This design was run with modified .lib files in place of the original ASAP7 PDK's. Gate delays, capacitances and power were changed (see the excerpt below), so these are not the results of the original ASAP7. The PDK's .lef, .gds and wire RC files are unchanged.

File: src/rtl/fwd_hazard_ctrl.sv
// EX-stage forwarding select generation and load-use hazard detection.
// Optional statistics counters are enabled with FWD_HAZARD_STAT_EN.
module fwd_hazard_ctrl #(
  parameter int NREG_BIT        = 5,
  parameter int MUX_FWD_RF_NBIT = 2
) (
  input  logic                       clk,
  input  logic                       rst_n,
  input  logic                       pl_freeze,
  input  logic                       flush,
  input  logic                       id_valid,
  input  logic [NREG_BIT-1:0]        id_rf_ra,
  input  logic [NREG_BIT-1:0]        id_rf_rb,
  input  logic                       id_use_a,
  input  logic                       id_use_b,
  input  logic [NREG_BIT-1:0]        id_rf_wa,
  input  logic                       id_rf_we,
  input  logic                       id_is_load,
  output logic                       id_stall,
  output logic                       ex_bubble,
  output logic [MUX_FWD_RF_NBIT-1:0] mux_fwd_rf_a,
  output logic [MUX_FWD_RF_NBIT-1:0] mux_fwd_rf_b
`ifdef FWD_HAZARD_STAT_EN
  ,
  output logic [31:0]                stat_stall_cnt,
  output logic [31:0]                stat_fwd_cnt
`endif
);

  localparam logic [MUX_FWD_RF_NBIT-1:0] SEL_NORM = MUX_FWD_RF_NBIT'(0);
  localparam logic [MUX_FWD_RF_NBIT-1:0] SEL_TMP  = MUX_FWD_RF_NBIT'(1);
  localparam logic [MUX_FWD_RF_NBIT-1:0] SEL_DAT  = MUX_FWD_RF_NBIT'(2);

  logic                ex_v, ex_we, ex_ld;
  logic [NREG_BIT-1:0] ex_wa;
  logic                ma_v, ma_we;
  logic [NREG_BIT-1:0] ma_wa;

  logic [NREG_BIT-1:0]        src_r [2];
  logic [1:0]                 src_use;
  logic [1:0]                 hit_e;
  logic [1:0]                 hit_m;
  logic [MUX_FWD_RF_NBIT-1:0] sel_next [2];
  logic                       load_ex;

  assign src_r[0] = id_rf_ra;
  assign src_r[1] = id_rf_rb;
  assign src_use  = {id_use_b, id_use_a};

  genvar gi;
  generate
    for (gi = 0; gi < 2; gi++) begin : g_op
      assign hit_e[gi] = ex_v & ex_we & (ex_wa != '0) & (ex_wa == src_r[gi]);
      assign hit_m[gi] = ma_v & ma_we & (ma_wa != '0) & (ma_wa == src_r[gi]);
      // The EX producer is younger than MA, so it takes priority.
      assign sel_next[gi] = !src_use[gi]            ? SEL_NORM :
                            (hit_e[gi] & !ex_ld)    ? SEL_TMP  :
                            hit_m[gi]               ? SEL_DAT  : SEL_NORM;
    end
  endgenerate

  assign id_stall = id_valid & !flush & !pl_freeze & ex_ld & (|(src_use & hit_e));
  assign load_ex  = id_valid & !flush & !id_stall;

  always_ff @(posedge clk or negedge rst_n) begin
    if (!rst_n) begin
      ex_v         <= 1'b0;
      ex_we        <= 1'b0;
      ex_ld        <= 1'b0;
      ex_wa        <= '0;
      ma_v         <= 1'b0;
      ma_we        <= 1'b0;
      ma_wa        <= '0;
      mux_fwd_rf_a <= SEL_NORM;
      mux_fwd_rf_b <= SEL_NORM;
      ex_bubble    <= 1'b1;
    end else if (!pl_freeze) begin
      ma_v  <= ex_v;
      ma_we <= ex_we;
      ma_wa <= ex_wa;
      if (load_ex) begin
        ex_v         <= 1'b1;
        ex_we        <= id_rf_we;
        ex_ld        <= id_is_load;
        ex_wa        <= id_rf_wa;
        mux_fwd_rf_a <= sel_next[0];
        mux_fwd_rf_b <= sel_next[1];
        ex_bubble    <= 1'b0;
      end else begin
        ex_v         <= 1'b0;
        ex_we        <= 1'b0;
        ex_ld        <= 1'b0;
        ex_wa        <= '0;
        mux_fwd_rf_a <= SEL_NORM;
        mux_fwd_rf_b <= SEL_NORM;
        ex_bubble    <= 1'b1;
      end
    end
  end

`ifdef FWD_HAZARD_STAT_EN
  always_ff @(posedge clk or negedge rst_n) begin
    if (!rst_n) begin
      stat_stall_cnt <= '0;
      stat_fwd_cnt   <= '0;
    end else if (!pl_freeze) begin
      if (id_stall)
        stat_stall_cnt <= stat_stall_cnt + 32'd1;
      if (load_ex && ((sel_next[0] != SEL_NORM) || (sel_next[1] != SEL_NORM)))
        stat_fwd_cnt <= stat_fwd_cnt + 32'd1;
    end
  end
`endif

endmodule

File: config.mk
export PLATFORM = asap7
export DESIGN_NAME = fwd_hazard_ctrl
export DESIGN_NICKNAME = d
export VERILOG_FILES = /design/src/rtl/fwd_hazard_ctrl.sv
export SDC_FILE = /design/constraint.sdc
export NUM_CORES = 1
export LEC_CHECK = 0
export ABC_AREA = 1
export BC_NLDM_LIB_FILES = /design/modified/asap7sc7p5t_AO_RVT_FF_nldm_211120.lib /design/modified/asap7sc7p5t_INVBUF_RVT_FF_nldm_220122.lib /design/modified/asap7sc7p5t_OA_RVT_FF_nldm_211120.lib /design/modified/asap7sc7p5t_SIMPLE_RVT_FF_nldm_211120.lib /design/modified/asap7sc7p5t_SEQ_RVT_FF_nldm_220123.lib
export BUFFER_PORTS_ARGS = -buffer_cell BUFx3_ASAP7_75t_R
export CORE_ASPECT_RATIO = 0.5
export CORE_MARGIN = 1.5
export CORE_UTILIZATION = 50
export CORNER = BC
export CTS_CLUSTER_SIZE = 10
export DETAILED_ROUTE_END_ITERATION = 16
export PLACE_DENSITY = 0.86
export SLEW_MARGIN = 20
export SYNTH_ARGS = -nofsm -noshare
export SYNTH_HDL_FRONTEND = slang
export SYNTH_SLANG_ARGS = --single-unit
File: constraint.sdc
# times in ps, capacitances in fF
create_clock -name clk -period 150 [get_ports clk]
set_clock_uncertainty 15 [all_clocks]
set_input_delay 0 -clock clk [delete_from_list [all_inputs] [get_ports clk]]
set_output_delay 0 -clock clk [all_outputs]
set_load 1 [all_outputs]
File: asap7_excerpts/config.mk
# Excerpt of asap7/config.mk
# The design's config.mk overrides what is set with ?=.
export DONT_USE_CELLS          = *x1p*_ASAP7* *xp*_ASAP7*
export DONT_USE_CELLS          += SDF* ICG*
export PLACE_DENSITY ?= 0.60
export MIN_ROUTING_LAYER       ?= M2
export MIN_CLK_ROUTING_LAYER   ?= M4
export MAX_ROUTING_LAYER       ?= M7
File: asap7_excerpts/tech.lef
# Excerpt of asap7/lef/asap7_tech_1x_201209.lef
LAYER M1
  TYPE ROUTING ;
  DIRECTION VERTICAL ;
  PITCH 0.036 ;
  WIDTH 0.018 ;
END M1
LAYER M2
  TYPE ROUTING ;
  DIRECTION HORIZONTAL ;
  WIDTH 0.018 ;
  PITCH 0.045 0.036 ;
END M2
LAYER M3
  TYPE ROUTING ;
  DIRECTION VERTICAL ;
  PITCH 0.036 ;
  WIDTH 0.018 ;
END M3
LAYER M4
  TYPE ROUTING ;
  DIRECTION HORIZONTAL ;
  PITCH 0.048 ;
  WIDTH 0.024 ;
END M4
LAYER M5
  TYPE ROUTING ;
  DIRECTION VERTICAL ;
  PITCH 0.048 ;
  WIDTH 0.024 ;
END M5
LAYER M6
  TYPE ROUTING ;
  DIRECTION HORIZONTAL ;
  PITCH 0.064 ;
  WIDTH 0.032 ;
END M6
LAYER M7
  TYPE ROUTING ;
  DIRECTION VERTICAL ;
  PITCH 0.064 ;
  WIDTH 0.032 ;
  TYPE ROUTING ;
  DIRECTION VERTICAL ;
END M7
# Excerpt of asap7/lef/asap7sc7p5t_28_R_1x_220121a.lef
SITE asap7sc7p5t
  CLASS CORE ;
  SIZE 0.054 BY 0.270 ;
END asap7sc7p5t
File: asap7_excerpts/setRC.tcl
# Excerpt of asap7/setRC.tcl
# Resistance in kohm and capacitance in fF, per um of wire. Final timing uses extracted values instead.
set_layer_rc -layer M2 -resistance 4.62311E-02 -capacitance 1.84542E-01
set_layer_rc -layer M3 -resistance 3.63251E-02 -capacitance 1.53955E-01
set_layer_rc -layer M4 -resistance 2.03083E-02 -capacitance 1.89434E-01
set_layer_rc -layer M5 -resistance 1.93005E-02 -capacitance 1.71593E-01
set_layer_rc -layer M6 -resistance 1.18619E-02 -capacitance 1.76146E-01
set_layer_rc -layer M7 -resistance 1.25311E-02 -capacitance 1.47030E-01
set_wire_rc -signal -resistance 3.23151E-02 -capacitance 1.73323E-01
set_wire_rc -clock -resistance 5.13971E-02 -capacitance 1.44549E-01
File: asap7_excerpts/modified/cells.lib
/* modified .lib (not the original values) */
/* An excerpt, not the whole library; the values are the modified ones that the flow read. Cells:
   for some kinds of gate, the type with the most instances after synthesis (run 1). It also covers
   part of the worst setup path after layout (run 1). Some of that path's arcs have their delay
   table, with only the index points near the path's slews and loads. Where several tables fit an
   arc's edges, the slowest sets its delay; tables that set no delay on this path are left out. The
   other tables are samples, cut to their first index points. All files have the units and
   conditions of the first. Other cells, attributes and tables are omitted. */
/* /design/modified/asap7sc7p5t_AO_RVT_FF_nldm_211120.lib (modified) */
library (asap7sc7p5t_AO_RVT_FF_nldm_211120) {
  delay_model : table_lookup;
  capacitive_load_unit (1,ff);
  leakage_power_unit : "1pW";
  time_unit : "1ps";
  voltage_unit : "1V";
  nom_voltage : 0.77;
  lu_table_template (delay_template_7x7_x1) {
    variable_1 : input_net_transition;
    variable_2 : total_output_net_capacitance;
  }
  cell (AOI21x1_ASAP7_75t_R) {
    area : 0.11664;
    leakage_power () {
      value : 63.8262;
    }
    pin (Y) {
      direction : output;
      function : "(!A1 * !B) + (!A2 * !B)";
      timing () {
        related_pin : "A1";
        timing_sense : negative_unate;
        timing_type : combinational;
        cell_rise (delay_template_7x7_x1) {
          index_1 ("5, 10, 20");
          index_2 ("0.36, 0.72, 1.44");
          values ( \
            "6.0875, 7.14446, 9.15832", \
            "7.04652, 8.22153, 10.2703", \
            "8.3586, 9.71157, 12.1271" \
          );
        }
      }
    }
    pin (A1) {
      direction : input;
      capacitance : 1.27698;
      rise_capacitance : 1.25998;
      fall_capacitance : 1.27698;
    }
    pin (A2) {
      direction : input;
      capacitance : 1.12246;
      rise_capacitance : 1.12151;
      fall_capacitance : 1.12246;
    }
    pin (B) {
      direction : input;
      capacitance : 1.27887;
      rise_capacitance : 1.27887;
      fall_capacitance : 1.2763;
    }
  }
}
/* /design/modified/asap7sc7p5t_INVBUF_RVT_FF_nldm_220122.lib (modified) */
library (asap7sc7p5t_INVBUF_RVT_FF_nldm_211120) {
  lu_table_template (delay_template_7x7_x1) {
    variable_1 : input_net_transition;
    variable_2 : total_output_net_capacitance;
  }
  cell (BUFx2_ASAP7_75t_R) {
    area : 0.0729;
    leakage_power () {
      value : 76.5412;
    }
    pin (Y) {
      direction : output;
      function : "A";
    }
    pin (A) {
      direction : input;
      capacitance : 0.588583;
      rise_capacitance : 0.588583;
      fall_capacitance : 0.58824;
    }
  }
  cell (BUFx3_ASAP7_75t_R) {
    area : 0.08748;
    pin (Y) {
      direction : output;
      function : "A";
      timing () {
        related_pin : "A";
        timing_sense : positive_unate;
        timing_type : combinational;
        cell_fall (delay_template_7x7_x1) {
          index_1 ("10, 20, 40");
          index_2 ("1.44, 2.88, 5.76");
          values ( \
            "11.445, 12.7827, 15.0316", \
            "14.005, 15.3395, 17.5927", \
            "17.8092, 19.2506, 21.6037" \
          );
        }
      }
    }
    pin (A) {
      direction : input;
      capacitance : 0.707383;
      rise_capacitance : 0.707233;
      fall_capacitance : 0.707383;
    }
  }
  cell (INVx1_ASAP7_75t_R) {
    area : 0.04374;
    leakage_power () {
      value : 43.3795;
    }
    pin (Y) {
      direction : output;
      function : "!A";
    }
    pin (A) {
      direction : input;
      capacitance : 0.690553;
      rise_capacitance : 0.690515;
      fall_capacitance : 0.690553;
    }
  }
  cell (INVx2_ASAP7_75t_R) {
    area : 0.05832;
    pin (Y) {
      direction : output;
      function : "!A";
      timing () {
        related_pin : "A";
        timing_sense : negative_unate;
        timing_type : combinational;
        cell_rise (delay_template_7x7_x1) {
          index_1 ("5, 10");
          index_2 ("1.44, 2.88");
          values ( \
            "7.09218, 9.91092", \
            "9.1023, 12.3674" \
          );
        }
      }
    }
    pin (A) {
      direction : input;
      capacitance : 1.33365;
      rise_capacitance : 1.33268;
      fall_capacitance : 1.33365;
    }
  }
}
/* /design/modified/asap7sc7p5t_OA_RVT_FF_nldm_211120.lib (modified) */
library (asap7sc7p5t_OA_RVT_FF_nldm_211120) {
  lu_table_template (delay_template_7x7_x1) {
    variable_1 : input_net_transition;
    variable_2 : total_output_net_capacitance;
  }
  power_lut_template (power_template_7x7_x1) {
    variable_1 : input_transition_time;
    variable_2 : total_output_net_capacitance;
  }
  cell (OAI21x1_ASAP7_75t_R) {
    area : 0.11664;
    leakage_power () {
      value : 88.8274;
    }
    pin (Y) {
      direction : output;
      function : "(!A1 * !A2) + (!B)";
      timing () {
        related_pin : "A2";
        timing_sense : negative_unate;
        timing_type : combinational;
        cell_fall (delay_template_7x7_x1) {
          index_1 ("10, 20");
          index_2 ("1.44, 2.88, 5.76");
          values ( \
            "7.24322, 9.70091, 14.5565", \
            "8.52953, 11.2275, 16.2616" \
          );
        }
      }
      internal_power () {
        related_pin : "B";
        when : "(!A1 * A2)";
        rise_power (power_template_7x7_x1) {
          index_1 ("5, 10");
          index_2 ("0.72, 1.44");
          values ( \
            "0.425914, 0.43415", \
            "0.416048, 0.421017" \
          );
        }
      }
    }
    pin (A1) {
      direction : input;
      capacitance : 1.00376;
      rise_capacitance : 1.00376;
      fall_capacitance : 0.992185;
    }
    pin (A2) {
      direction : input;
      capacitance : 0.873925;
      rise_capacitance : 0.872864;
      fall_capacitance : 0.873925;
    }
    pin (B) {
      direction : input;
      capacitance : 1.1169;
      rise_capacitance : 1.1164;
      fall_capacitance : 1.1169;
    }
  }
}
/* /design/modified/asap7sc7p5t_SIMPLE_RVT_FF_nldm_211120.lib (modified) */
library (asap7sc7p5t_SIMPLE_RVT_FF_nldm_250407) {
  lu_table_template (delay_template_7x7) {
    variable_1 : input_net_transition;
    variable_2 : total_output_net_capacitance;
  }
  power_lut_template (power_template_7x7) {
    variable_1 : input_transition_time;
    variable_2 : total_output_net_capacitance;
  }
  cell (AND2x2_ASAP7_75t_R) {
    area : 0.08748;
    cell_leakage_power : 121.548;
    leakage_power () {
      value : 121.548;
    }
    pin (Y) {
      direction : output;
      function : "(A * B)";
    }
    pin (A) {
      direction : input;
      capacitance : 0.559872;
      rise_capacitance : 0.559872;
      fall_capacitance : 0.548694;
    }
    pin (B) {
      direction : input;
      capacitance : 0.571241;
      rise_capacitance : 0.570378;
      fall_capacitance : 0.571241;
    }
  }
  cell (AND4x1_ASAP7_75t_R) {
    area : 0.10206;
    pin (Y) {
      direction : output;
      function : "(A * B * C * D)";
      timing () {
        related_pin : "A";
        timing_sense : positive_unate;
        timing_type : combinational;
        cell_rise (delay_template_7x7) {
          index_1 ("5, 10, 20");
          index_2 ("1.44, 2.88");
          values ( \
            "17.7549, 21.678", \
            "18.6915, 22.6048", \
            "20.7797, 24.6813" \
          );
        }
      }
    }
    pin (A) {
      direction : input;
      capacitance : 0.651014;
      rise_capacitance : 0.649824;
      fall_capacitance : 0.651014;
    }
    pin (B) {
      direction : input;
      capacitance : 0.60772;
      rise_capacitance : 0.60772;
      fall_capacitance : 0.597283;
    }
    pin (C) {
      direction : input;
      capacitance : 0.60599;
      rise_capacitance : 0.60599;
      fall_capacitance : 0.594626;
    }
    pin (D) {
      direction : input;
      capacitance : 0.623755;
      rise_capacitance : 0.623755;
      fall_capacitance : 0.61167;
    }
  }
  cell (NAND2x1_ASAP7_75t_R) {
    area : 0.08748;
    cell_leakage_power : 69.3717;
    leakage_power () {
      value : 69.3717;
    }
    pin (Y) {
      direction : output;
      function : "(!A) + (!B)";
      timing () {
        related_pin : "A";
        timing_sense : negative_unate;
        timing_type : combinational;
        cell_rise (delay_template_7x7) {
          index_1 ("5, 10, 20");
          index_2 ("0.72, 1.44, 2.88");
          values ( \
            "6.9019, 8.68391, 12.1479", \
            "8.36064, 10.1533, 13.6409", \
            "10.9419, 13.0749, 16.7" \
          );
        }
      }
    }
    pin (A) {
      direction : input;
      capacitance : 1.06819;
      rise_capacitance : 1.06819;
      fall_capacitance : 1.03486;
    }
    pin (B) {
      direction : input;
      capacitance : 1.06974;
      rise_capacitance : 1.06815;
      fall_capacitance : 1.06974;
    }
  }
  cell (NOR2x1_ASAP7_75t_R) {
    area : 0.08748;
    cell_leakage_power : 61.4697;
    leakage_power () {
      value : 61.4697;
    }
    pin (Y) {
      direction : output;
      function : "(!A * !B)";
      timing () {
        related_pin : "A";
        timing_sense : negative_unate;
        timing_type : combinational;
        cell_rise (delay_template_7x7) {
          index_1 ("5, 10, 20");
          index_2 ("0.72, 1.44");
          values ( \
            "8.30596, 10.6185", \
            "9.79789, 12.1842", \
            "11.72, 14.5651" \
          );
        }
      }
    }
    pin (A) {
      direction : input;
      capacitance : 1.02407;
      rise_capacitance : 0.989585;
      fall_capacitance : 1.02407;
    }
    pin (B) {
      direction : input;
      capacitance : 1.03794;
      rise_capacitance : 1.03794;
      fall_capacitance : 1.0361;
    }
  }
  cell (OR2x2_ASAP7_75t_R) {
    area : 0.08748;
    cell_leakage_power : 122.819;
    leakage_power () {
      value : 122.819;
    }
    pin (Y) {
      direction : output;
      function : "(A) + (B)";
      timing () {
        related_pin : "A";
        timing_sense : positive_unate;
        timing_type : combinational;
        cell_rise (delay_template_7x7) {
          index_1 ("5, 10");
          index_2 ("1.44, 2.88");
          values ( \
            "15.8549, 18.4693", \
            "17.5873, 20.1949" \
          );
        }
      }
    }
    pin (A) {
      direction : input;
      capacitance : 0.528189;
      rise_capacitance : 0.51659;
      fall_capacitance : 0.528189;
    }
    pin (B) {
      direction : input;
      capacitance : 0.526279;
      rise_capacitance : 0.526279;
      fall_capacitance : 0.525753;
    }
  }
  cell (TIEHIx1_ASAP7_75t_R) {
    area : 0.04374;
    cell_leakage_power : 0.743768;
    leakage_power () {
      value : 0.743768;
    }
    pin (H) {
      direction : output;
      function : "1";
    }
  }
  cell (XOR2x1_ASAP7_75t_R) {
    area : 0.17496;
    cell_leakage_power : 219.752;
    leakage_power () {
      value : 219.752;
    }
    pin (Y) {
      direction : output;
      function : "(A * !B) + (!A * B)";
      timing () {
        related_pin : "B";
        timing_sense : positive_unate;
        timing_type : combinational;
        when : "!A";
        cell_rise (delay_template_7x7) {
          index_1 ("20, 40");
          index_2 ("0.72, 1.44");
          values ( \
            "16.0347, 17.9562", \
            "18.8344, 20.741" \
          );
        }
      }
      internal_power () {
        related_pin : "B";
        rise_power (power_template_7x7) {
          index_1 ("5, 10, 20");
          index_2 ("0.72, 1.44");
          values ( \
            "1.11772, 1.14071", \
            "1.0911, 1.1129", \
            "1.07654, 1.09011" \
          );
        }
      }
    }
    pin (A) {
      direction : input;
      capacitance : 1.78547;
      rise_capacitance : 1.78547;
      fall_capacitance : 1.77209;
    }
    pin (B) {
      direction : input;
      capacitance : 1.78177;
      rise_capacitance : 1.78177;
      fall_capacitance : 1.7173;
    }
  }
}
/* /design/modified/asap7sc7p5t_SEQ_RVT_FF_nldm_220123.lib (modified) */
library (asap7sc7p5t_SEQ_RVT_FF_nldm_220123) {
  lu_table_template (delay_template_7x7) {
    variable_1 : input_net_transition;
    variable_2 : total_output_net_capacitance;
  }
  power_lut_template (passive_power_template_7x1) {
    variable_1 : input_transition_time;
  }
  cell (DFFASRHQNx1_ASAP7_75t_R) {
    area : 0.37908;
    leakage_power () {
      value : 259.313;
    }
    pin (QN) {
      direction : output;
      function : "IQN";
      timing () {
        related_pin : "CLK";
        timing_sense : non_unate;
        timing_type : rising_edge;
        cell_rise (delay_template_7x7) {
          index_1 ("20, 40");
          index_2 ("2.88, 5.76, 11.52");
          values ( \
            "41.4437, 49.3805, 62.9054", \
            "44.6649, 52.6011, 66.1205" \
          );
        }
      }
    }
    pin (CLK) {
      direction : input;
      capacitance : 0.523278;
      rise_capacitance : 0.523278;
      fall_capacitance : 0.523076;
      internal_power () {
        when : "(!D * !RESETN * !SETN * !QN)";
        rise_power (passive_power_template_7x1) {
          index_1 ("5, 10");
          values ( \
            "0.391365, 0.385702" \
          );
        }
      }
    }
    pin (D) {
      direction : input;
      capacitance : 0.648366;
      rise_capacitance : 0.648366;
      fall_capacitance : 0.645331;
    }
    pin (RESETN) {
      direction : input;
      capacitance : 0.835025;
      rise_capacitance : 0.835025;
      fall_capacitance : 0.832315;
    }
    pin (SETN) {
      direction : input;
      capacitance : 1.21104;
      rise_capacitance : 1.20859;
      fall_capacitance : 1.21104;
    }
    ff (IQN,IQNN) {
      clear : "!SETN";
      clocked_on : "CLK";
      next_state : "!D";
      preset : "!RESETN";
    }
  }
}
The following results are with the modified .lib, not the original.
### Cells and area after synthesis (run 1), for the excerpt's cell types

Instances and area:

| cell type | number | area (sq um) |
|---|---|---|
| DFFASRHQNx1 | 20 | 7.582 |
| INVx1 | 18 | 0.787 |
| AND2x2 | 12 | 1.050 |
| OAI21x1 | 11 | 1.283 |
| XOR2x1 | 10 | 1.750 |
| NAND2x1 | 10 | 0.875 |
| AOI21x1 | 5 | 0.583 |
| AND4x1 | 4 | 0.408 |
| OR2x2 | 4 | 0.350 |
| NOR2x1 | 3 | 0.262 |
| BUFx2 | 2 | 0.146 |
| INVx2 | 1 | 0.058 |
| TIEHIx1 | 1 | 0.044 |
| other types (8) | 28 | 3.499 |
| total | 129 | 18.677 |

### Slew, load and delay along the final worst setup path (run 1)

Extracted parasitics: loads include the wires, and delays are computed at the effective capacitance, not at the whole load.

| launch | value |
|---|---|
| path kind | reg-to-output |
| launch clock arrival | 30.5 ps |

Arcs:

| cell type | timing arc | edge in and out | input wire delay (ps) | input transition (ps) | output load (fF) | arc delay (ps) | arrival at the output (ps) |
|---|---|---|---|---|---|---|---|
| DFFASRHQNx1 | CLK to QN | rise to rise | 0.0 | 24.5 | 5.91 | 49.9 | 80.5 |
| XOR2x1 | B to Y | rise to rise | 1.2 | 38.0 | 0.86 | 18.9 | 100.6 |
| AND3x1 | C to Y | rise to rise | 0.1 | 13.9 | 1.79 | 17.7 | 118.4 |
| AND4x1 | A to Y | rise to rise | 0.3 | 12.6 | 2.02 | 20.7 | 139.3 |
| OAI21x1 | A2 to Y | rise to fall | 0.4 | 15.1 | 1.92 | 8.7 | 148.3 |
| BUFx3 | A to Y | fall to fall | 0.3 | 11.8 | 1.62 | 12.0 | 160.6 |
| INVx2 | A to Y | fall to rise | 0.2 | 5.3 | 0.99 | 6.3 | 167.1 |
| BUFx3 | A to Y | rise to rise | 0.1 | 6.7 | 1.23 | 9.8 | 177.0 |

| at the end point | value |
|---|---|
| data arrival time | 177.2 ps |
| data required time | 135.0 ps |
| path slack | -42.2 ps |

The following results are with the modified .lib, not the original.
==> results of run 1 <==
-- path summary, 6_finish.rpt --
kind                             end  slack, ps  depth (start not counted)
max in group asynchronous  ex_bubble         84                          6
setup reg to reg           ex_bubble        -30                          7
hold reg to reg                 ex_v         26                          2
setup / recovery            id_stall        -42                          7
hold / removal              ex_wa[4]          2                          7
min in group asynchronous       ex_v          5                          6
-- cell usage in the layout (no fill, tap or decap) --
| cell | synthesis | layout |
|---|---|---|
| BUFx3 | 0 | 44 |
| OAI21x1 | 11 | 11 |
| XOR2x2 | 9 | 9 |
| XOR2x1 | 10 | 10 |
| AND2x2 | 12 | 12 |
| NAND3x1 | 2 | 2 |
| AOI21x1 | 5 | 5 |
| OA21x2 | 1 | 1 |
| BUFx6f | 1 | 2 |
| AO21x1 | 4 | 4 |
| NOR2x1 | 3 | 3 |
| TIEHIx1 | 1 | 20 |
| NAND2x2 | 0 | 1 |
| AND4x1 | 4 | 4 |
| OR2x2 | 4 | 4 |
| AOI211x1 | 1 | 1 |
| NAND2x1 | 10 | 9 |
| AO22x1 | 2 | 2 |
| AND3x1 | 8 | 8 |
| DFFASRHQNx1 | 20 | 20 |
| INVx1 | 18 | 17 |
| BUFx2 | 2 | 58 |
| INVx2 | 1 | 2 |
| INVx3 | 0 | 1 |
-- cells in the mapped netlist, types with 3 or more instances --
library cell  number
DFFASRHQNx1       20
INVx1             18
AND2x2            12
OAI21x1           11
NAND2x1           10
XOR2x1            10
XOR2x2             9
AND3x1             8
AOI21x1            5
AND4x1             4
AO21x1             4
OR2x2              4
NOR2x1             3
-- state kept, by name (all words and copies together), names as in the netlist --
| register | flops |
|---|---|
| ex_wa | 5 |
| ma_wa | 5 |
| mux_fwd_rf_a | 2 |
| mux_fwd_rf_b | 2 |
| ex_bubble | 1 |
| ex_ld | 1 |
| ex_v | 1 |
| ex_we | 1 |
| ma_v | 1 |
| ma_we | 1 |
-- critical path, cell delays in order (launching register included) --
cell	delay, ps
DFFASRHQNx1	50
XOR2x1	19
AND3x1	18
AND4x1	21
OAI21x1	9
BUFx3	12
INVx2	6
BUFx3	10
-- layout make-up --
cell class,instances,area share (%)
tie cells,20,3.06
inverters,19,3.01
well taps,30,3.06
multi-input cells,86,34.9
repair buffers,101,28.5
clock buffers,3,0.765
flip-flops and latches,20,26.5
clock inverters,1,0.255
-- timing repair --
item	CTS	global route
resized for setup	4	0
pin swaps	4	10
cloned	1	0
setup endpoints to repair	13	14
endpoints found under the hold margin	37	0
hold buffers	55	0
setup buffers	1	3
-- stage by stage --
stage	cells	power (uW)
after global placement	216	329
after CTS	277	452
after global routing	280	470
after detailed placement	216	331
final	280	461
after floorplan	148	288
-- power by group --
part / internal [uW] / switching, uW
logic: 105 / 72.3
clock network: 26.4 / 71.2
registers: 171 / 14.1
-- layer usage --
metal	vias up	global-route usage, %
M5	0	2.50
M6	0	0
M4	26	1.96
M3	161	17.3
M1	616	-
M7	-	0
M2	935	16.0
-- cells by family after synthesis --
family,after synthesis
AOI/OAI and AO/OA,24
xor gates and xnor gates,19
other,1
buffers and inverters,22
DFF,20
and+or+nand+nor,43
==> results.yml, run 1 <==
run_status:
  status: "complete, but fails checks"
  violations: "setup timing"
setup_path:
  path_class: "flip-flop to output pin"
  worstPathArrival_ps: 177
  critPathLaunchType: "flip-flop"
  crit_path_end_kind: "output pin"
  r2r_start: "ex_wa[4]"
  required_ps: 135
  cp_max_fo: 4
  crit_path_start: "ex_wa[4]"
layout:
  final_cell_area_sq_um: 28.6
  multiInputGateArea_sq_um: 9.97
  layout-drive-gt1-share_pct: 53.6
  final_util_pct: 82.3
  seqCellArea_sq_um: 7.58
  area_delta_synth_final_pct: 53.2
  layout.nets: 275
  antennaDiodeCount: 0
  nFillCells: 132
floorplanning:
  placementRows: 15
  die-area_sq_um: 85.3
  start_util_pct: 53.7
  coreArea_sq_um: 34.8
  fp.dieW_microns: 11.6
  chipHeight_microns: 7.32
  ios: 30
yosys:
  ys_async_sr_fraction_pct: 100
  seq_area_frac_synth_pct: 40.6
  synth_area_sq_um: 18.7
  synth_xor_area_share_pct: 17.1
  synth_top_area_share_pct: 40.6
  synth_ff_type: "DFFASRHQNx1"
  yosysWarnings: 1
  synth_compound_area_share_pct: 14.8
  synth-seq-cells: 20
  synth.distinct_cells: 21
  synth_comb_area_leader: "simple AND/OR/NAND/NOR gates"
  yosys.area_share.simple_pct: 21.2
  synth_top_area_cell: "DFFASRHQNx1"
  synth.area.top_cells: "DFFASRHQNx1 41%, XOR2x1 9.4%, XOR2x2 7.7%"
  avgSynthCellArea_sq_um: 0.145
  syn_inst: 129
  synth_fa_ha_area_share_pct: 0
pwr:
  p_leak_uw: 0.0190
  vdd_drop_max_mv: 4.29
  power.density_mw_per_mm2: 16100
sta:
  rsz0062_at_grt: "yes"
  timing.hold.ws_ps: 1.55
  drv_slew: 0
  period_share_pct: 128
  hold_viol_final: 0
  layout_setup_ws_ps: -42.2
  slew_headroom_pct: 81.7
  setup_viol: 14
  fin_tns_setup_ps: -356
  fin_crit_ps: 192
  max_freq_mhz: 5200
  worstMarginPinSlew_ps: 58.5
placement:
  dp_slack_ps: -17.9
  placed_cell_area_sq_um: 23.7
  dpl.hpwl_microns: 323
  globalplace.congestion: 0.523
  io_buffers: 29
global_routing:
  grt_pass1_wl_microns: 824
  grt_max_degree: 21
  grt_pass1_vias: 1633
  grt_usage_pct: 7.80
  gr-total-overflow: 0
hold_path:
  min-delay-start: "id_rf_wa[4]"
  hold_class: "input port to flip-flop"
route:
  vias: 1738
  top_layer_used: "M5"
  route.detailed.drc: 0
  first_pass_iters: 3
  via_per_inst: 6.21
  wl_m3_microns: 270
  drt_iter0_drc: 43
  m4_wirelength_microns: 71
  avgRoutedWirePerCell_microns: 1.89
  ant_nets: 0
  wl_m2_microns: 162
  wirelength_microns: 528
clock_network:
  htreeDepth: 1
  numCtsBuffers: 3
  cts-root-buf: "BUFx2"
  cts_tree: "built"
  clk_latency_ps: 31
  clock_sinks: 20
  path_clk_slew_ps: 24
  clk_path_buf_depth: 2
run:
  cap_violations: 0
(Power assumes the default switching activity.)
==> inputs of run 2 (changes only) <==
--- a/config.mk
+++ b/config.mk
@@ -12,9 +12,11 @@
 export CORE_MARGIN = 1.5
 export CORE_UTILIZATION = 50
 export CORNER = BC
+export CTS_CLUSTER_DIAMETER = 8
 export CTS_CLUSTER_SIZE = 10
 export DETAILED_ROUTE_END_ITERATION = 16
 export PLACE_DENSITY = 0.86
+export REMOVE_ABC_BUFFERS = 1
 export SLEW_MARGIN = 20
 export SYNTH_ARGS = -nofsm -noshare
 export SYNTH_HDL_FRONTEND = slang
The following results are with the modified .lib, not the original.
==> run 2 against run 1 <==
The run still ends with setup timing unresolved. Routed wire length shrank 5.9%. First-iteration DRC count down 81%. Critical path depth is the same.
==> results.yml, run 2 (same netlist as run 1, synthesis figures left out) <==
route:
  ant_nets: 0
  route.detailed.drc: 0
  via_per_inst: 5.97
  avgRoutedWirePerCell_microns: 1.79
  wirelength_microns: 497
  vias: 1660
  first_pass_iters: 3
  wl_m3_microns: 240
  m4_wirelength_microns: 65
  top_layer_used: "M5"
  drt_iter0_drc: 8
  wl_m2_microns: 152
sta:
  period_share_pct: 126
  drv_slew: 0
  fin_crit_ps: 188
  worstMarginPinSlew_ps: 58.8
  rsz0062_at_grt: "yes"
  max_freq_mhz: 5310
  layout_setup_ws_ps: -38.4
  hold_viol_final: 0
  slew_headroom_pct: 81.6
  setup_viol: 13
clock_network:
  clock_sinks: 20
  numCtsBuffers: 3
  cts_tree: "built"
  htreeDepth: 1
  cts-root-buf: "BUFx2"
  clk_latency_ps: 30
  clk_path_buf_depth: 2
  path_clk_slew_ps: 22
layout:
  layout.nets: 273
  layout-drive-gt1-share_pct: 53.2
  area_delta_synth_final_pct: 52.6
  final_cells: 278
  largestRegisters: "ex_wa (5), ma_wa (5)"
  antennaDiodeCount: 0
  final_util_pct: 82.0
  layout_common_cells: "56 x BUFx2, 44 x BUFx3, 20 x DFFASRHQNx1, 20 x TIEHIx1, 17 x INVx1"
  final_common_cell: "BUFx2"
setup_path:
  critPathLaunchType: "flip-flop"
  crit_path_start: "ex_wa[1]"
  crit_path_end_kind: "output pin"
  required_ps: 135
  cp_max_fo: 5
  r2r_start: "ex_wa[1]"
  path_class: "flip-flop to output pin"
  worstPathArrival_ps: 173
floorplanning:
  die-area_sq_um: 85.3
  coreArea_sq_um: 34.8
  placementRows: 15
  start_util_pct: 53.7
  fp.dieW_microns: 11.6
  ios: 30
  chipHeight_microns: 7.32
run:
  cap_violations: 0
hold_path:
  hold_class: "input port to flip-flop"
  min-delay-start: "id_rf_wa[3]"
global_routing:
  grt_pass1_wl_microns: 805
  grt_pass1_vias: 1664
  grt_usage_pct: 7.57
  gr-total-overflow: 0
  grt_max_degree: 21
pwr:
  power.density_mw_per_mm2: 16300
  p_leak_uw: 0.0188
  vdd_drop_max_mv: 5.04
placement:
  dpl.hpwl_microns: 297
  globalplace.congestion: 0.533
  io_buffers: 29
  dp_slack_ps: -18.3
  dp_cells: 217
run_status:
  violations: "setup timing"
  status: "complete, but fails checks"
==> run 2: changes by cell type in the layout (fill, tap and decap cells not counted) <==
cell	delta
INVx3	-1
BUFx2	-2
BUFx4f	+1
==> run 2: repair_timing <==
action,4_1_cts,5_1_grt
resized for setup,5,0
hold buffers,53,0
endpoints found under the hold margin,40,0
pin swaps,4,13
setup buffers,3,1
endpoints found under the setup margin,12,14
cloned,0,0
==> run 2: final timing paths <==
| check | to | slack (ps) | cells past startpoint |
|---|---|---|---|
| worst max register to register | mux_fwd_rf_b[1] | -29 | 8 |
| worst max-delay path | id_stall | -38 | 7 |
| worst min-delay path | ex_wa[3] | 3 | 7 |
| worst min register to register | ex_v | 26 | 2 |
| max in group asynchronous | ex_bubble | 83 | 6 |
| min in group asynchronous | mux_fwd_rf_a[0] | 7 | 6 |
==> run 2: critical path, stage by stage (launching register included) <==
cell         delay (ps)
DFFASRHQNx1          50
XOR2x1               20
AND3x1               18
AND4x1               20
OAI21x1               8
BUFx3                12
INVx2                 6
BUFx3                 9
==> run 2: cell type report <==
class	instances	area, sq um
multi-input cells	86	9.97
repair buffers	99	8.00
flip-flops and latches	20	7.58
fillers	138	6.27
well taps	30	0.875
tie cells	20	0.875
inverters	19	0.860
clock buffers	4	0.335
==> run 2: routing by layer <==
metal,GRT usage (%),vias up
M1,-,609
M2,15.6,872
M3,16.0,147
M4,1.72,32
M5,3.64,0
M6,0,0
M7,0,-
==> run 2: power by group <==
group	internal, uW	switching (uW)
combinational	105	68.7
clock	36.8	67.4
sequential	171	16.0
==> run 2: stage by stage <==
stage          TNS (ps)  area (sq um)  total power (uW)  hold slack, ps
3_5_place_dp       -171          23.8               331           -9.66
5_1_grt            -391          28.5               477            3.05
6_report           -330          28.5               466            2.67
4_1_cts            -269          28.4               459            2.50
2_1_floorplan      -171          19.2               285           -36.1
3_3_place_gp       -152          23.8               329           -9.63
==> inputs of run 3 (changes only) <==
--- a/config.mk
+++ b/config.mk
@@ -8,14 +8,13 @@
 export ABC_AREA = 1
 export BC_NLDM_LIB_FILES = /design/modified/asap7sc7p5t_AO_RVT_FF_nldm_211120.lib /design/modified/asap7sc7p5t_INVBUF_RVT_FF_nldm_220122.lib /design/modified/asap7sc7p5t_OA_RVT_FF_nldm_211120.lib /design/modified/asap7sc7p5t_SIMPLE_RVT_FF_nldm_211120.lib /design/modified/asap7sc7p5t_SEQ_RVT_FF_nldm_220123.lib
 export BUFFER_PORTS_ARGS = -buffer_cell BUFx3_ASAP7_75t_R
-export CORE_ASPECT_RATIO = 0.5
 export CORE_MARGIN = 1.5
-export CORE_UTILIZATION = 50
+export CORE_UTILIZATION = 59
 export CORNER = BC
 export CTS_CLUSTER_DIAMETER = 8
 export CTS_CLUSTER_SIZE = 10
 export DETAILED_ROUTE_END_ITERATION = 16
-export PLACE_DENSITY = 0.86
+export PLACE_DENSITY = 0.94
 export REMOVE_ABC_BUFFERS = 1
 export SLEW_MARGIN = 20
 export SYNTH_ARGS = -nofsm -noshare
==> constraint.sdc (replaced) <==
# times in ps, capacitances in fF
create_clock -name clk -period 220 [get_ports clk]
set_clock_uncertainty 15 [all_clocks]
set_input_delay 0 -clock clk [delete_from_list [all_inputs] [get_ports clk]]
set_output_delay 0 -clock clk [all_outputs]
set_load 1 [all_outputs]
The following results are with the modified .lib, not the original.
==> run 3 against run 2 <==
The run now ends clean. Sequential share of layout area up 1.8 points. Power down 37%. Critical path depth up 1. Flip-flop and latch count unchanged. Routed wire length down 11%. Final area down 6.2%. Non-clock buffer count down 21. Combinational power down 40%. Critical endpoint is now ex_wa[0].
==> results.yml, run 3 (same netlist as run 1, synthesis figures left out) <==
run_status:
  status: "complete, no violations"
global_routing:
  grt_usage_pct: 7.45
  grt_most_used_layer: "M3"
  gr-usage-m4_pct: 1.72
  grt_max_degree: 21
  use_m2_pct: 15.2
  m3_usage_pct: 16.2
  grt_pass1_vias: 1459
  grt_pass1_wl_microns: 719
  gr-total-overflow: 0
route:
  avgRoutedWirePerCell_microns: 1.65
  drt_iter0_drc: 16
  via_per_inst: 5.68
  wirelength_microns: 440
  ant_nets: 0
  vias: 1511
  first_pass_iters: 2
  route.detailed.drc: 0
setup_path:
  slowest_delay_ps: 52
  cp_max_fo: 8
  path_buf_inv: 2
  critPathLaunchType: "flip-flop"
  path_class: "flip-flop to flip-flop"
  slowest_stage: "DFFASRHQNx1"
  worstPathArrival_ps: 214
  crit_path_end_kind: "flip-flop"
  cpMostUsedCell: "OAI21x1"
  required_ps: 233
  path_cells: "XOR2x1, AND3x1, AND4x1, OAI21x1, NAND2x1, BUFx3, OAI21x1, BUFx2"
  crit_family: "simple AND/OR/NAND/NOR gates"
placement:
  globalplace.congestion: 0.496
  io_buffers: 29
  dpl.hpwl_microns: 288
sta:
  fin_crit_ps: 201
  drv_slew: 0
  fin_tns_setup_ps: 0
  rsz0062_at_grt: "no"
  slew_headroom_pct: 82.2
  worstMarginPinSlew_ps: 56.9
  max_freq_mhz: 4980
  setup_viol: 0
  hold_viol_final: 0
  period_share_pct: 91.2
layout:
  final_util_pct: 89.0
  area_delta_synth_final_pct: 43.2
  layout.nets: 252
  largestRegisters: "ex_wa (5), ma_wa (5)"
  layout_common_cells: "50 x BUFx2, 31 x BUFx3, 20 x DFFASRHQNx1, 20 x TIEHIx1, 18 x INVx1"
  antennaDiodeCount: 0
  layout-drive-gt1-share_pct: 47.8
  final_common_cell: "BUFx2"
  nFillCells: 111
clock_network:
  cts_tree: "built"
  clk_path_buf_depth: 2
  cts-root-buf: "BUFx2"
  numCtsBuffers: 3
  cts_resized: 0
  clock_sinks: 20
  cts_setup_buffers: 0
  ctsHoldBuffers: 46
  htreeDepth: 1
  path_clk_slew_ps: 23
  clk_latency_ps: 30
floorplanning:
  ios: 30
  coreArea_sq_um: 30.0
  start_util_pct: 62.2
  placementRows: 20
  fp.dieW_microns: 8.63
  die-area_sq_um: 74.4
  chipHeight_microns: 8.63
hold_path:
  hold_class: "input port to flip-flop"
run:
  cap_violations: 0
pwr:
  p_leak_uw: 0.0168
  vdd_drop_max_mv: 7.94
  power.density_mw_per_mm2: 11000
-- run 3: cell types whose count changed in the layout (fill, tap and decap cells not counted), sizes merged --
| cell | change |
|---|---|
| BUF | -22 |
-- run 3: through the flow --
stage                     area [sq um]  worst slack [ps]  cells  power (uW)  hold slack, ps
after global placement            23.1              41.0    216         218           -9.34
final                             26.7              19.3    266         293            1.90
after floorplan                   19.2              42.3    145         194           -36.1
after CTS                         26.7              24.5    265         289           0.569
after detailed placement          23.1              37.6    216         220           -9.34
after global routing              26.7              12.4    266         300            2.80
-- run 3: cell type report --
class	instances	area, sq um	area share (%)
Inverter	19	0.846	3.16
Clock buffer	3	0.219	0.818
Sequential cell	20	7.58	28.4
Tap cell	40	1.17	4.36
Timing Repair Buffer	78	6.14	23.0
Multi-Input combinational cell	86	9.91	37.1
Tie cell	20	0.875	3.27
-- run 3: metal layers --
layer	up-vias	wire length, microns
M2	796	136
M5	0	16
M3	132	232
M7	-	0
M1	565	-
M6	0	0
M4	18	54
-- run 3: power breakdown --
part           switching (uW)  leakage, uW  internal (uW)
Combinational            41.1       0.0138           63.2
Clock                    43.8     0.000115           16.0
Sequential               12.1      0.00291            117
Total                    97.0       0.0168            196
-- run 3: worst min-delay path: cells and delay by family --
| family | cells | cell delay [ps] |
|---|---|---|
| buf+inv | 6 | 54 |
| compound gates | 1 | 4 |
-- run 3: path summary, 6_finish.rpt --
kind                            depth (start not counted)   startpoint  slack [ps]              end
worst max-delay path                                    8     ex_wa[1]          19         ex_wa[0]
worst min-delay path                                    7  id_rf_wa[3]           2         ex_wa[3]
worst max register to register                          8     ex_wa[1]          19         ex_wa[0]
worst min register to register                          1         ex_v          20             ex_v
max in group asynchronous                               6        rst_n         154        ex_bubble
min in group asynchronous                               6        rst_n           7  mux_fwd_rf_b[1]
